File: src/rtl/regfile_debug_access.sv
// Debug-side initiator for the 32 x XLEN register file.
// Serves read-one, write-one and dump-all commands while the core is halted.
module regfile_debug_access #(
  parameter int XLEN  = 32,
  parameter int NREGS = 32
) (
  input  logic            clk,
  input  logic            rst,
  input  logic            core_halted,
  input  logic            cmd_valid,
  output logic            cmd_ready,
  input  logic [1:0]      cmd_op,
  input  logic [4:0]      cmd_addr,
  input  logic [XLEN-1:0] cmd_wdata,
  output logic [4:0]      rf_rs1,
  input  logic [XLEN-1:0] rf_rdata1,
  output logic            rf_en,
  output logic [4:0]      rf_rd,
  output logic [XLEN-1:0] rf_wdata,
  output logic            rsp_valid,
  input  logic            rsp_ready,
  output logic [XLEN-1:0] rsp_data,
  output logic [4:0]      rsp_addr,
  output logic            rsp_last,
  output logic            rsp_err
);

  typedef enum logic [1:0] {
    IDLE,
    RD,
    WR,
    RESP
  } state_t;

  localparam logic [1:0] OP_READ  = 2'b00;
  localparam logic [1:0] OP_WRITE = 2'b01;
  localparam logic [1:0] OP_DUMP  = 2'b10;
  localparam logic [1:0] OP_RSVD  = 2'b11;

  localparam logic [4:0] LAST_IDX = 5'(NREGS - 1);

  state_t     state;
  logic [1:0] op;
  logic [4:0] addr;
  logic [4:0] idx;

  assign cmd_ready = (state == IDLE);
  assign rsp_valid = (state == RESP);
  assign rf_rs1    = idx;

  // Command FSM; every register-file and response output is registered here.
  always_ff @(posedge clk) begin
    if (rst) begin
      state    <= IDLE;
      op       <= OP_READ;
      addr     <= '0;
      idx      <= '0;
      rf_en    <= 1'b0;
      rf_rd    <= '0;
      rf_wdata <= '0;
      rsp_data <= '0;
      rsp_addr <= '0;
      rsp_last <= 1'b0;
      rsp_err  <= 1'b0;
    end else begin
      rf_en    <= 1'b0;
      rf_rd    <= '0;
      rf_wdata <= '0;
      case (state)
        IDLE: begin
          if (cmd_valid) begin
            op   <= cmd_op;
            addr <= cmd_addr;
            if (!core_halted || cmd_op == OP_RSVD) begin
              rsp_data <= '0;
              rsp_addr <= cmd_addr;
              rsp_last <= 1'b1;
              rsp_err  <= 1'b1;
              state    <= RESP;
            end else if (cmd_op == OP_READ) begin
              idx   <= cmd_addr;
              state <= RD;
            end else if (cmd_op == OP_DUMP) begin
              idx   <= '0;
              state <= RD;
            end else begin
              // x0 is hardwired; suppress the strobe but still ack.
              rf_en    <= (cmd_addr != 5'd0);
              rf_rd    <= cmd_addr;
              rf_wdata <= cmd_wdata;
              state    <= WR;
            end
          end
        end
        RD: begin
          rsp_data <= rf_rdata1;
          rsp_addr <= idx;
          rsp_err  <= 1'b0;
          rsp_last <= (op != OP_DUMP) || (idx == LAST_IDX);
          state    <= RESP;
        end
        WR: begin
          rsp_data <= '0;
          rsp_addr <= addr;
          rsp_err  <= 1'b0;
          rsp_last <= 1'b1;
          state    <= RESP;
        end
        RESP: begin
          if (rsp_ready) begin
            if (rsp_last) begin
              state <= IDLE;
            end else begin
              idx   <= idx + 5'd1;
              state <= RD;
            end
          end
        end
        default: state <= IDLE;
      endcase
    end
  end

endmodule

File: config.mk
export PLATFORM = ihp-sg13g2
export DESIGN_NAME = regfile_debug_access
export DESIGN_NICKNAME = d
export VERILOG_FILES = /design/src/rtl/regfile_debug_access.sv
export SDC_FILE = /design/constraint.sdc
export NUM_CORES = 1
export LEC_CHECK = 0
export BUFFER_PORTS_ARGS = -buffer_cell sg13g2_buf_1
export CORE_MARGIN = 25
export CORE_UTILIZATION = 50
export CTS_CLUSTER_DIAMETER = 40
export DETAILED_ROUTE_END_ITERATION = 6
export PLACE_DENSITY = 0.83
export SLEW_MARGIN = 15
export SYNTH_ARGS = -nofsm -noshare
export SYNTH_HDL_FRONTEND = slang
export SYNTH_SLANG_ARGS = --single-unit
File: constraint.sdc
create_clock -name clk -period 1.45 [get_ports clk]
set_input_delay 0.29 -clock clk [delete_from_list [all_inputs] [get_ports clk]]
set_output_delay 0.29 -clock clk [all_outputs]
set_load 0.01 [all_outputs]
==> key figures, run 1 <==
Floorplanning
  • Io pins: 160
  • Die span in y: 169 um
  • Tapcell Cnt: 0
  • Initial core utilization: 51.3%
  • Row count: 31
  • Die width: 169 um
  • Die ar.: roughly 0.029 mm2
  • Core footprint: 0.0139 mm2

Pwr
  • Clock power share: a little over a quarter
  • Sequential group share of total power: around two thirds
  • Lkg Pwr: 322 nW
  • Sw frac: 16.4%
  • Net load switching power: 0.895 mW
  • PwrDens: a little under 600 mW/mm2
  • Int Power: 4.55 mW
  • Gate power share: 8.1%
  • Peak VDD IR: 17.3 mV

Clock network
  • CTS clk-pin slew, worst paths: around 30 ps
  • Later-pin clock latency in the skew report: approximately 330 ps
  • CTS tree: built
  • Post-CTS setup buffers: 0
  • CTS Hold Bufs: 0
  • H-tree Lvls: 4
  • Clk root buf: buf_4
  • Post-CTS Resized: 0
  • Clock sink total: 91
  • Longest Clk Path Bufs: 2
  • Cts bufs inserted: 17

Critical path
  • Cells on worst reg2reg path: 7
  • Worst EP arrival: 1460 ps
  • Reg-to-reg endpoint: rsp_data[30]$_SDFFE_PP0P_
  • Worst setup startpoint: state[0]$_SDFFE_PP0P_
  • Critical Path Sink: rsp_data[30]$_SDFFE_PP0P_
  • R2r setup slk: 190 ps
  • Crit Path Category: reg -> reg
  • Worst endpoint required time: around 1700 ps
  • Crit path launch type: register
  • Worst Path Max Fanout: 8
  • Crit. End Element: register
  • Worst flop-to-flop path startpoint: state[0]$_SDFFE_PP0P_

Synth
  • Synthesized flop and latch total: 91
  • Register area share after synthesis: 62.6%
  • Synthesized area per cell: 19.0 um2
  • Unique masters post-synth: 32
  • Syn Std Cell Area: 0.00713 mm2
  • Mapped Cells: 375
  • Synth Flop Type: dfrbpq_1
  • Synth warn: 1

Global routing
  • Remaining Overflow, GRT: 0
  • First-pass GRT wire length: 23900 um
  • Largest net degree at the start of global routing: 17
  • Initial antenna violation count: 0
  • Gr usage total: 7.64%
  • Vias in the first global route: 3333

Layout
  • Commonest non-fill, non-tap cells in the layout: buf_1 (191), dfrbpq_1 (91), tiehi (91)
  • # diodes: 0
  • Core Util, Final: 68.0%
  • Number of non-filler instances in the completed layout: around 660
  • Share of cells above drive strength 1: under 10%
  • P&R area growth vs syn: 32.5%
  • Most common cell after layout, fill and taps aside: buf_1
  • Final Net Count: approximately 730

Timing
  • Final setup fails: 0
  • Tmin final: 1260 ps
  • Max Slew Vio Count: 0
  • Max-fanout violation count: 1
  • Slew headroom: 88.3%
  • Slew @ Worst Pin: 294 ps
  • Total negative slack: 0 ps
  • Final worst setup slack: approximately 190 ps
  • Fin crit share: 86.9%
  • Setup Skew: 2.61 ps
  • Hold Fails Final Rpt: 0
  • RSZ-0062 raised after global routing: false
  • Highest clock rate: about 790 MHz

Route
  • Residual DRC: 0
  • DRT iter0 DRCs: roughly 200
  • Routed len/inst: 24.6 um
  • DR vias: 3230
  • 1st-pass router iterations: 4
  • Vias per cell: 4.89
  • Drt total wl: 16300 um
  • Final ANT Viol Nets: 0

Placement
  • Gp weighted congestion: ~0.57
  • Detailed placer's ending HPWL: 13600 um
  • Port bufs: 159
  • Pre-CTS setup slack: 126 ps
  • Placed Cells: 639

Flow run
  • Max Cap Violations: 0

Status
  • Violated checks: fanout limit
  • Status: finished, violations left

Min path
  • Worst hold-check path type: in -> reg
[kinds of logic (layout without fill, tap and decap cells)]
| kind of cell | Yosys count | count (layout) | synth area share [%] |
|---|---|---|---|
| DFF | 91 | 91 | 62.6 |
| and+or+nand+nor | 178 | 178 | 21.4 |
| muxes | 13 | 13 | 3.31 |
| xor gates and xnor gates | 4 | 4 | 0.815 |
| AOI/OAI and AO/OA | 58 | 58 | 7.99 |
| buffers and inverters | 30 | 226 | 3.82 |
| other | 1 | 91 | 0.102 |
[final cells by class]
class                   count  area (um2)
flip-flops and latches     91        4460
fillers                   697        4450
tie cells                  91         660
multi-input cells         253        2390
repair buffers            195        1460
inverters                   9        56.2
clock buffers              17         392
clock inverters             5        27.2
[metrics by stage]
step	total power [mW]	instance area, um2	hold WS [ps]
floorplan	3.84	7780	277
global placement	4.01	9020	286
detailed placement	4.02	9020	290
CTS	5.48	9440	82.0
global route	5.64	9440	54.7
finish	5.44	9440	97.4
[layer usage]
metal	global-route usage [%]	share of wire, %	wire [um]
Metal2	21.9	61	9880
Metal3	10.1	38	6120
Metal4	0	1.7	272
Metal5	0	0	0
[critical path, stage by stage (launching register included)]
cell	delay [ps]
dfrbpq_1	230
buf_1	190
nand2b_1	160
nor2_1	90
buf_4	130
buf_1	160
nand2_1	120
o21ai_1	50
[cell usage after synthesis (3+ instances only)]
cell      instances  area [um2]
a221oi_1          6        87.1
buf_4             3        43.5
xnor2_1           3        43.5
inv_1             7        38.1
nor3_1           12         109
mux2_1           13         236
a21oi_1          13         118
nand2_1          53         385
o21ai_1          35         318
buf_2             5        45.4
dfrbpq_1         91        4460
and2_1           39         354
nand3_1           3        27.2
nor2b_1           6        54.4
nor2_1           16         116
buf_1            11        79.8
nand2b_1         36         327
[worst min-delay path by stage]
| stage | start | endpoint | slack, ps | cells past startpoint |
|---|---|---|---|---|
| after CTS | cmd_wdata[20] | rf_wdata[20]$_SDFF_PP0_ | 80 | 2 |
| after floorplan | addr[0]$_SDFFE_PP0P_ | addr[0]$_SDFFE_PP0P_ | 280 | 2 |
| after detailed placement | rsp_data[31]$_SDFFE_PP0P_ | rsp_data[31]$_SDFFE_PP0P_ | 290 | 2 |
| final | cmd_wdata[3] | rf_wdata[3]$_SDFF_PP0_ | 100 | 2 |
| after global routing | cmd_wdata[20] | rf_wdata[20]$_SDFF_PP0_ | 50 | 2 |
| after global placement | rsp_data[26]$_SDFFE_PP0P_ | rsp_data[26]$_SDFFE_PP0P_ | 290 | 2 |
[power by group through the flow]
stage                     clock network, mW  registers, mW  logic [mW]
after floorplan                           0           3.60       0.240
after global placement                    0           3.59       0.425
after CTS                              1.49           3.55       0.438
after detailed placement                  0           3.59       0.434
after global routing                   1.59           3.56       0.489
final                                  1.45           3.55       0.440
[state kept, by name, summed over array words and instances (netlist names)]
signal    count
rf_wdata     32
rsp_data     32
addr          5
rf_rd         5
rf_rs1        5
rsp_addr      5
op            2
state         2
rf_en         1
rsp_err       1
rsp_last      1
Power figures use the tool's default switching activity.
==> run 2: changes to the inputs <==
==> constraint.sdc (replaced) <==
create_clock -name clk -period 1.45 [get_ports clk]
set_input_delay 0.2175 -clock clk [delete_from_list [all_inputs] [get_ports clk]]
set_output_delay 0.2175 -clock clk [all_outputs]
set_load 0.01 [all_outputs]
==> key figures, run 2 (same netlist as run 1, synthesis figures left out) <==
Layout
  • Final Net Count: around 730
  • # diodes: 0
  • Most common cell after layout, fill and taps aside: buf_1
  • Biggest regs: rf_wdata (32), rsp_data (32)
  • Commonest non-fill, non-tap cells in the layout: buf_1 (184), dfrbpq_1 (91), tiehi (91)
  • P&R area growth vs syn: 33.2%
  • Share of cells above drive strength 1: about 4%
  • Final Instance Area: 0.00949 mm2
  • Fillers: 686

Floorplanning
  • Io pins: 160
  • Initial core utilization: between 50 and 60%
  • Row count: 31
  • Core footprint: 0.0139 mm2
  • Die span in y: approximately 170 um
  • Die ar.: ~0.029 mm2
  • Die width: approximately 170 um
  • Tapcell Cnt: 0

Timing
  • Total negative slack: 0 ps
  • Highest clock rate: 758 MHz
  • Fin crit share: 90.9%
  • RSZ-0062 raised after global routing: false
  • Max-fanout violation count: 1
  • Max Slew Vio Count: 0
  • Tmin final: approximately 1300 ps
  • Slew @ Worst Pin: 371 ps
  • Setup Skew: 2.72 ps
  • Final setup fails: 0
  • Slew headroom: a little under nine tenths
  • Hold Fails Final Rpt: 0

Pwr
  • PwrDens: between 500 and 600 mW/mm2
  • Peak VDD IR: 15.2 mV
  • Lkg Pwr: 321 nW

Critical path
  • Worst EP arrival: ~1500 ps
  • Worst Path Max Fanout: 8
  • R2r setup slk: 130 ps
  • Worst endpoint required time: 1650 ps
  • Crit. End Element: register
  • Crit Path Category: reg -> reg
  • Crit path launch type: register

Clock network
  • H-tree Lvls: 4
  • Clk root buf: buf_4
  • Longest Clk Path Bufs: 2
  • Cts bufs inserted: 17
  • CTS tree: built
  • Post-CTS Resized: 0
  • Clock sink total: 91
  • CTS clk-pin slew, worst paths: 40 ps
  • Later-pin clock latency in the skew report: 330 ps

Placement
  • Detailed placer's ending HPWL: 13600 um
  • Port bufs: 159
  • Dpl cell area: 0.00897 mm2
  • Gp weighted congestion: between 0.5 and 0.6

Route
  • Residual DRC: 0
  • DRT iter0 DRCs: roughly 150
  • Final ANT Viol Nets: 0
  • Vias per cell: about 5
  • Routed len/inst: 24.6 um
  • 1st-pass router iterations: 4
  • Drt total wl: 16200 um
  • DR vias: 3276

Flow run
  • Max Cap Violations: 0

Status
  • Status: finished, violations left
  • Violated checks: fanout limit

Global routing
  • Remaining Overflow, GRT: 0
  • Largest net degree at the start of global routing: 17
  • First-pass GRT wire length: about 24000 um
  • Gr usage total: roughly 7.5%
  • Vias in the first global route: 3319
  • Initial antenna violation count: 0

Min path
  • Worst hold-check path type: in -> reg
## run 2: cell count changes in the layout (fill, tap and decap cells not counted), sizes merged
cell	change
buf	-6
dlygate4sd3	+6
## run 2: report_power, final
group          internal (mW)  switching [mW]
clock                  0.841           0.600
combinational          0.196           0.247
sequential              3.52          0.0382
total                   4.55           0.885
## run 2: worst paths after layout
path / cells past startpoint / startpoint / to
worst min-delay path: 2 / cmd_wdata[0] / rf_wdata[0]$_SDFF_PP0_
worst min register to register: 2 / rsp_data[19]$_SDFFE_PP0P_ / rsp_data[19]$_SDFFE_PP0P_
worst max-delay path: 7 / state[0]$_SDFFE_PP0P_ / rsp_data[2]$_SDFFE_PP0P_
worst max register to register: 7 / state[0]$_SDFFE_PP0P_ / rsp_data[2]$_SDFFE_PP0P_
## run 2: critical path, cell delays in order (launching register included)
cell and delay (ps):
dfrbpq_1 230, buf_1 200, nand2b_1 140, nor2_1 120, buf_1 160, buf_1 200, nand2_1 100, o21ai_1 50
## run 2: final cells by class
cell class,count,area (um2),area share [%]
Inverter,9,56.2,0.593
Timing Repair Buffer,195,1510,15.9
Tie cell,91,660,6.96
Multi-Input combinational cell,253,2390,25.2
Clock inverter,5,27.2,0.287
Sequential cell,91,4460,47.0
Clock buffer,17,392,4.13
## run 2: per-stage QoR
stage	worst slack (ps)	hold slack (ps)	utilization (%)	power (mW)	std cells
2_1_floorplan	375	277	-	3.84	465
3_3_place_gp	241	286	64.6	4.01	633
5_1_grt	4.31	0.952	68.3	5.63	661
6_report	131	29.9	68.3	5.44	661
3_5_place_dp	169	292	64.6	4.02	633
4_1_cts	155	14.8	67.6	5.47	655
## run 2: metal layers
| layer | GRT usage [%] | wire length (um) |
|---|---|---|
| Metal3 | 10.5 | 6340 |
| Metal5 | 0 | 0 |
| Metal4 | 0 | 333 |
| Metal2 | 20.6 | 9570 |
## run 2: repair_timing
item | 4_1_cts | 5_1_grt
hold buffers | 0 | 6
hold endpoints to repair | 0 | 6
setup buffers | 0 | 0
==> run 3: changes to the inputs <==
--- a/config.mk
+++ b/config.mk
@@ -5,6 +5,7 @@
 export SDC_FILE = /design/constraint.sdc
 export NUM_CORES = 1
 export LEC_CHECK = 0
+export ABC_AREA = 1
 export BUFFER_PORTS_ARGS = -buffer_cell sg13g2_buf_1
 export CORE_MARGIN = 25
 export CORE_UTILIZATION = 50
==> key figures, run 3 <==
Status
  • Status: finished, violations left
  • Violated checks: fanout limit

Layout
  • Number of non-filler instances in the completed layout: 677
  • Commonest non-fill, non-tap cells in the layout: buf_1 (177), nand2_1 (108), dfrbpq_1 (91), tiehi (91), a21oi_1 (50)
  • P&R area growth vs syn: 31.4%
  • Area of the multi-input gates: 0.00227 mm2
  • # diodes: 0
  • Share of cells above drive strength 1: 7.83%
  • Most common cell after layout, fill and taps aside: buf_1
  • Register Area: 0.00446 mm2
  • Fillers: 718
  • Biggest regs: rf_wdata (32), rsp_data (32)
  • Final Net Count: 750

Global routing
  • Initial antenna violation count: 0
  • Gr usage total: under 10%
  • Remaining Overflow, GRT: 0
  • Vias in the first global route: 3383
  • Largest net degree at the start of global routing: 17
  • First-pass GRT wire length: between 20000 and 25000 um

Synth
  • Mapped Cells: 398
  • Register area share after synthesis: 63.0%
  • Most common cell in the netlist: nand2_1
  • Synth warn: 1
  • Area share of the leading cell type in the synthesized netlist: 63.0%
  • Syn Std Cell Area: 0.00708 mm2
  • Unique masters post-synth: 23
  • Ranking of synthesized cells by area: dfrbpq_1 (63%), nand2_1 (11%), a21oi_1 (6.4%)
  • Synth area leader: dfrbpq_1
  • Synth Flop Type: dfrbpq_1
  • Synthesized flop and latch total: 91
  • Commonest cells post-synth: nand2_1 (108), dfrbpq_1 (91), a21oi_1 (50)
  • Synthesized area per cell: 17.8 um2

Placement
  • Detailed placer's ending HPWL: 13400 um
  • Port bufs: 159
  • Placed Cells: 655
  • Gp weighted congestion: 0.597

Pwr
  • Clock power share: 25.6%
  • Peak VDD IR: roughly 13 mV
  • PwrDens: 611 mW/mm2
  • Gate power share: about a tenth
  • Sequential group share of total power: 64.0%
  • Net load switching power: 1.03 mW
  • Sw frac: 18.1%
  • Lkg Pwr: 321 nW
  • Int Power: about 4.7 mW

Critical path
  • Crit. End Element: register
  • Crit path launch type: register
  • Worst Path Max Fanout: 8
  • Crit-path slowest cell: dfrbpq_1
  • Cell Chain, Critical Path: nor2_2 > nand2_1 > nor2b_1 > nand2_2 > buf_8 > buf_1 > nand2_1 > a21oi_1
  • Worst stage delay on the critical path: 250 ps
  • CP dominant cell by count: nand2_1
  • Cells on worst reg2reg path: 8
  • Worst endpoint required time: 1650 ps
  • Crit Path Category: reg -> reg
  • Worst EP arrival: about 1500 ps

Route
  • 1st-pass router iterations: 4
  • Vias per cell: a little under 5
  • Residual DRC: 0
  • Routed wl Metal3: 7250 um
  • DR vias: 3287
  • Top Layer Used: Metal5
  • Routed length on Metal4: 516 um
  • Final ANT Viol Nets: 0
  • DRT iter0 DRCs: 160
  • Metal2 Routed Length: 8110 um
  • Routed len/inst: about 23 um
  • Drt total wl: 15900 um

Timing
  • Slew headroom: approximately nine tenths
  • Hold Fails Final Rpt: 0
  • Setup Skew: 3.11 ps
  • Tmin final: 1270 ps
  • Max Slew Vio Count: 0
  • Highest clock rate: slightly below 800 MHz
  • Max-fanout violation count: 1
  • Final setup fails: 0
  • Total negative slack: 0 ps
  • Fin crit share: 87.7%
  • RSZ-0062 raised after global routing: false
  • Slew @ Worst Pin: 276 ps

Floorplanning
  • Die width: approximately 170 um
  • Die span in y: 169 um
  • Core footprint: 0.0138 mm2
  • Die ar.: 0.0286 mm2
  • Row count: 31
  • Tapcell Cnt: 0
  • Initial core utilization: 51.2%
  • Io pins: 160

Clock network
  • CTS Hold Bufs: 0
  • H-tree Lvls: 4
  • CTS clk-pin slew, worst paths: 40 ps
  • Post-CTS setup buffers: 0
  • Clk root buf: buf_4
  • Cts bufs inserted: 17
  • CTS tree: built
  • Post-CTS Resized: 0
  • Later-pin clock latency in the skew report: ~330 ps
  • Longest Clk Path Bufs: 2
  • Clock sink total: 91

Min path
  • Worst hold-check path type: in -> reg
  • Hold Path Stages: 2

Flow run
  • Max Cap Violations: 0
==> run 3: changes by cell type after synthesis, moves of 13 or more <==
cell and delta:
nand2_1 +55, a21oi_1 +37, and2_1 -37, nand2b_1 -31, o21ai_1 -25, nor2b_1 +20
nor2b_2 +16, inv_1 +15, mux2_1 -13
==> run 3: cells by family after synthesis <==
logic type	synth area share (%)
AOI/OAI and AO/OA	7.84
and+or+nand+nor	24.2
other	0.103
buffers and inverters	4.84
DFF	63.0
==> run 3: area by class of cell <==
class	count	area share (%)
flip-flops and latches	91	47.9
multi-input cells	266	24.4
repair buffers	184	14.7
tie cells	91	7.10
clock buffers	17	4.21
inverters	23	1.37
clock inverters	5	0.293
==> run 3: metal layers <==
layer / global-route usage, % / vias to the layer above
Metal3: 12.1 / 88
Metal5: 0 / -
Metal1: - / 1796
Metal4: 0 / 2
Metal2: 18.8 / 1401
==> run 3: through the flow <==
step	total power, mW	cell area (um2)	hold WS [ps]	utilization [%]	setup WS [ps]
floorplan	4.05	7730	269	-	466
global placement	4.24	8880	286	64.2	239
detailed placement	4.26	8880	290	64.2	199
CTS	5.72	9300	16.4	67.2	191
global route	5.90	9300	0.997	67.2	75.1
finish	5.68	9300	32.6	67.2	179
==> run 3: worst paths after layout <==
check	startpoint	endpoint	slack [ps]
worst max-delay path	state[0]$_SDFFE_PP0P_	rsp_data[5]$_SDFFE_PP0P_	180
worst min-delay path	cmd_wdata[9]	rf_wdata[9]$_SDFF_PP0_	30
worst max register to register	state[0]$_SDFFE_PP0P_	rsp_data[5]$_SDFFE_PP0P_	180
worst min register to register	op[1]$_SDFFE_PP0P_	op[1]$_SDFFE_PP0P_	300
==> run 3: power groups by stage <==
stage | combinational (mW) | sequential, mW | clock (mW)
final | 0.595 | 3.64 | 1.45
after global routing | 0.673 | 3.64 | 1.59
after CTS | 0.595 | 3.64 | 1.49
after detailed placement | 0.591 | 3.67 | 0
after global placement | 0.574 | 3.67 | 0
after floorplan | 0.368 | 3.68 | 0
==> run 3: worst max-delay path, delay by kind of cell, from the launching register on <==
family,cells,cell delay [ps]
AOI/OAI and AO/OA,1,60
and+or+nand+nor,5,580
DFF,1,250
buffers and inverters,2,250
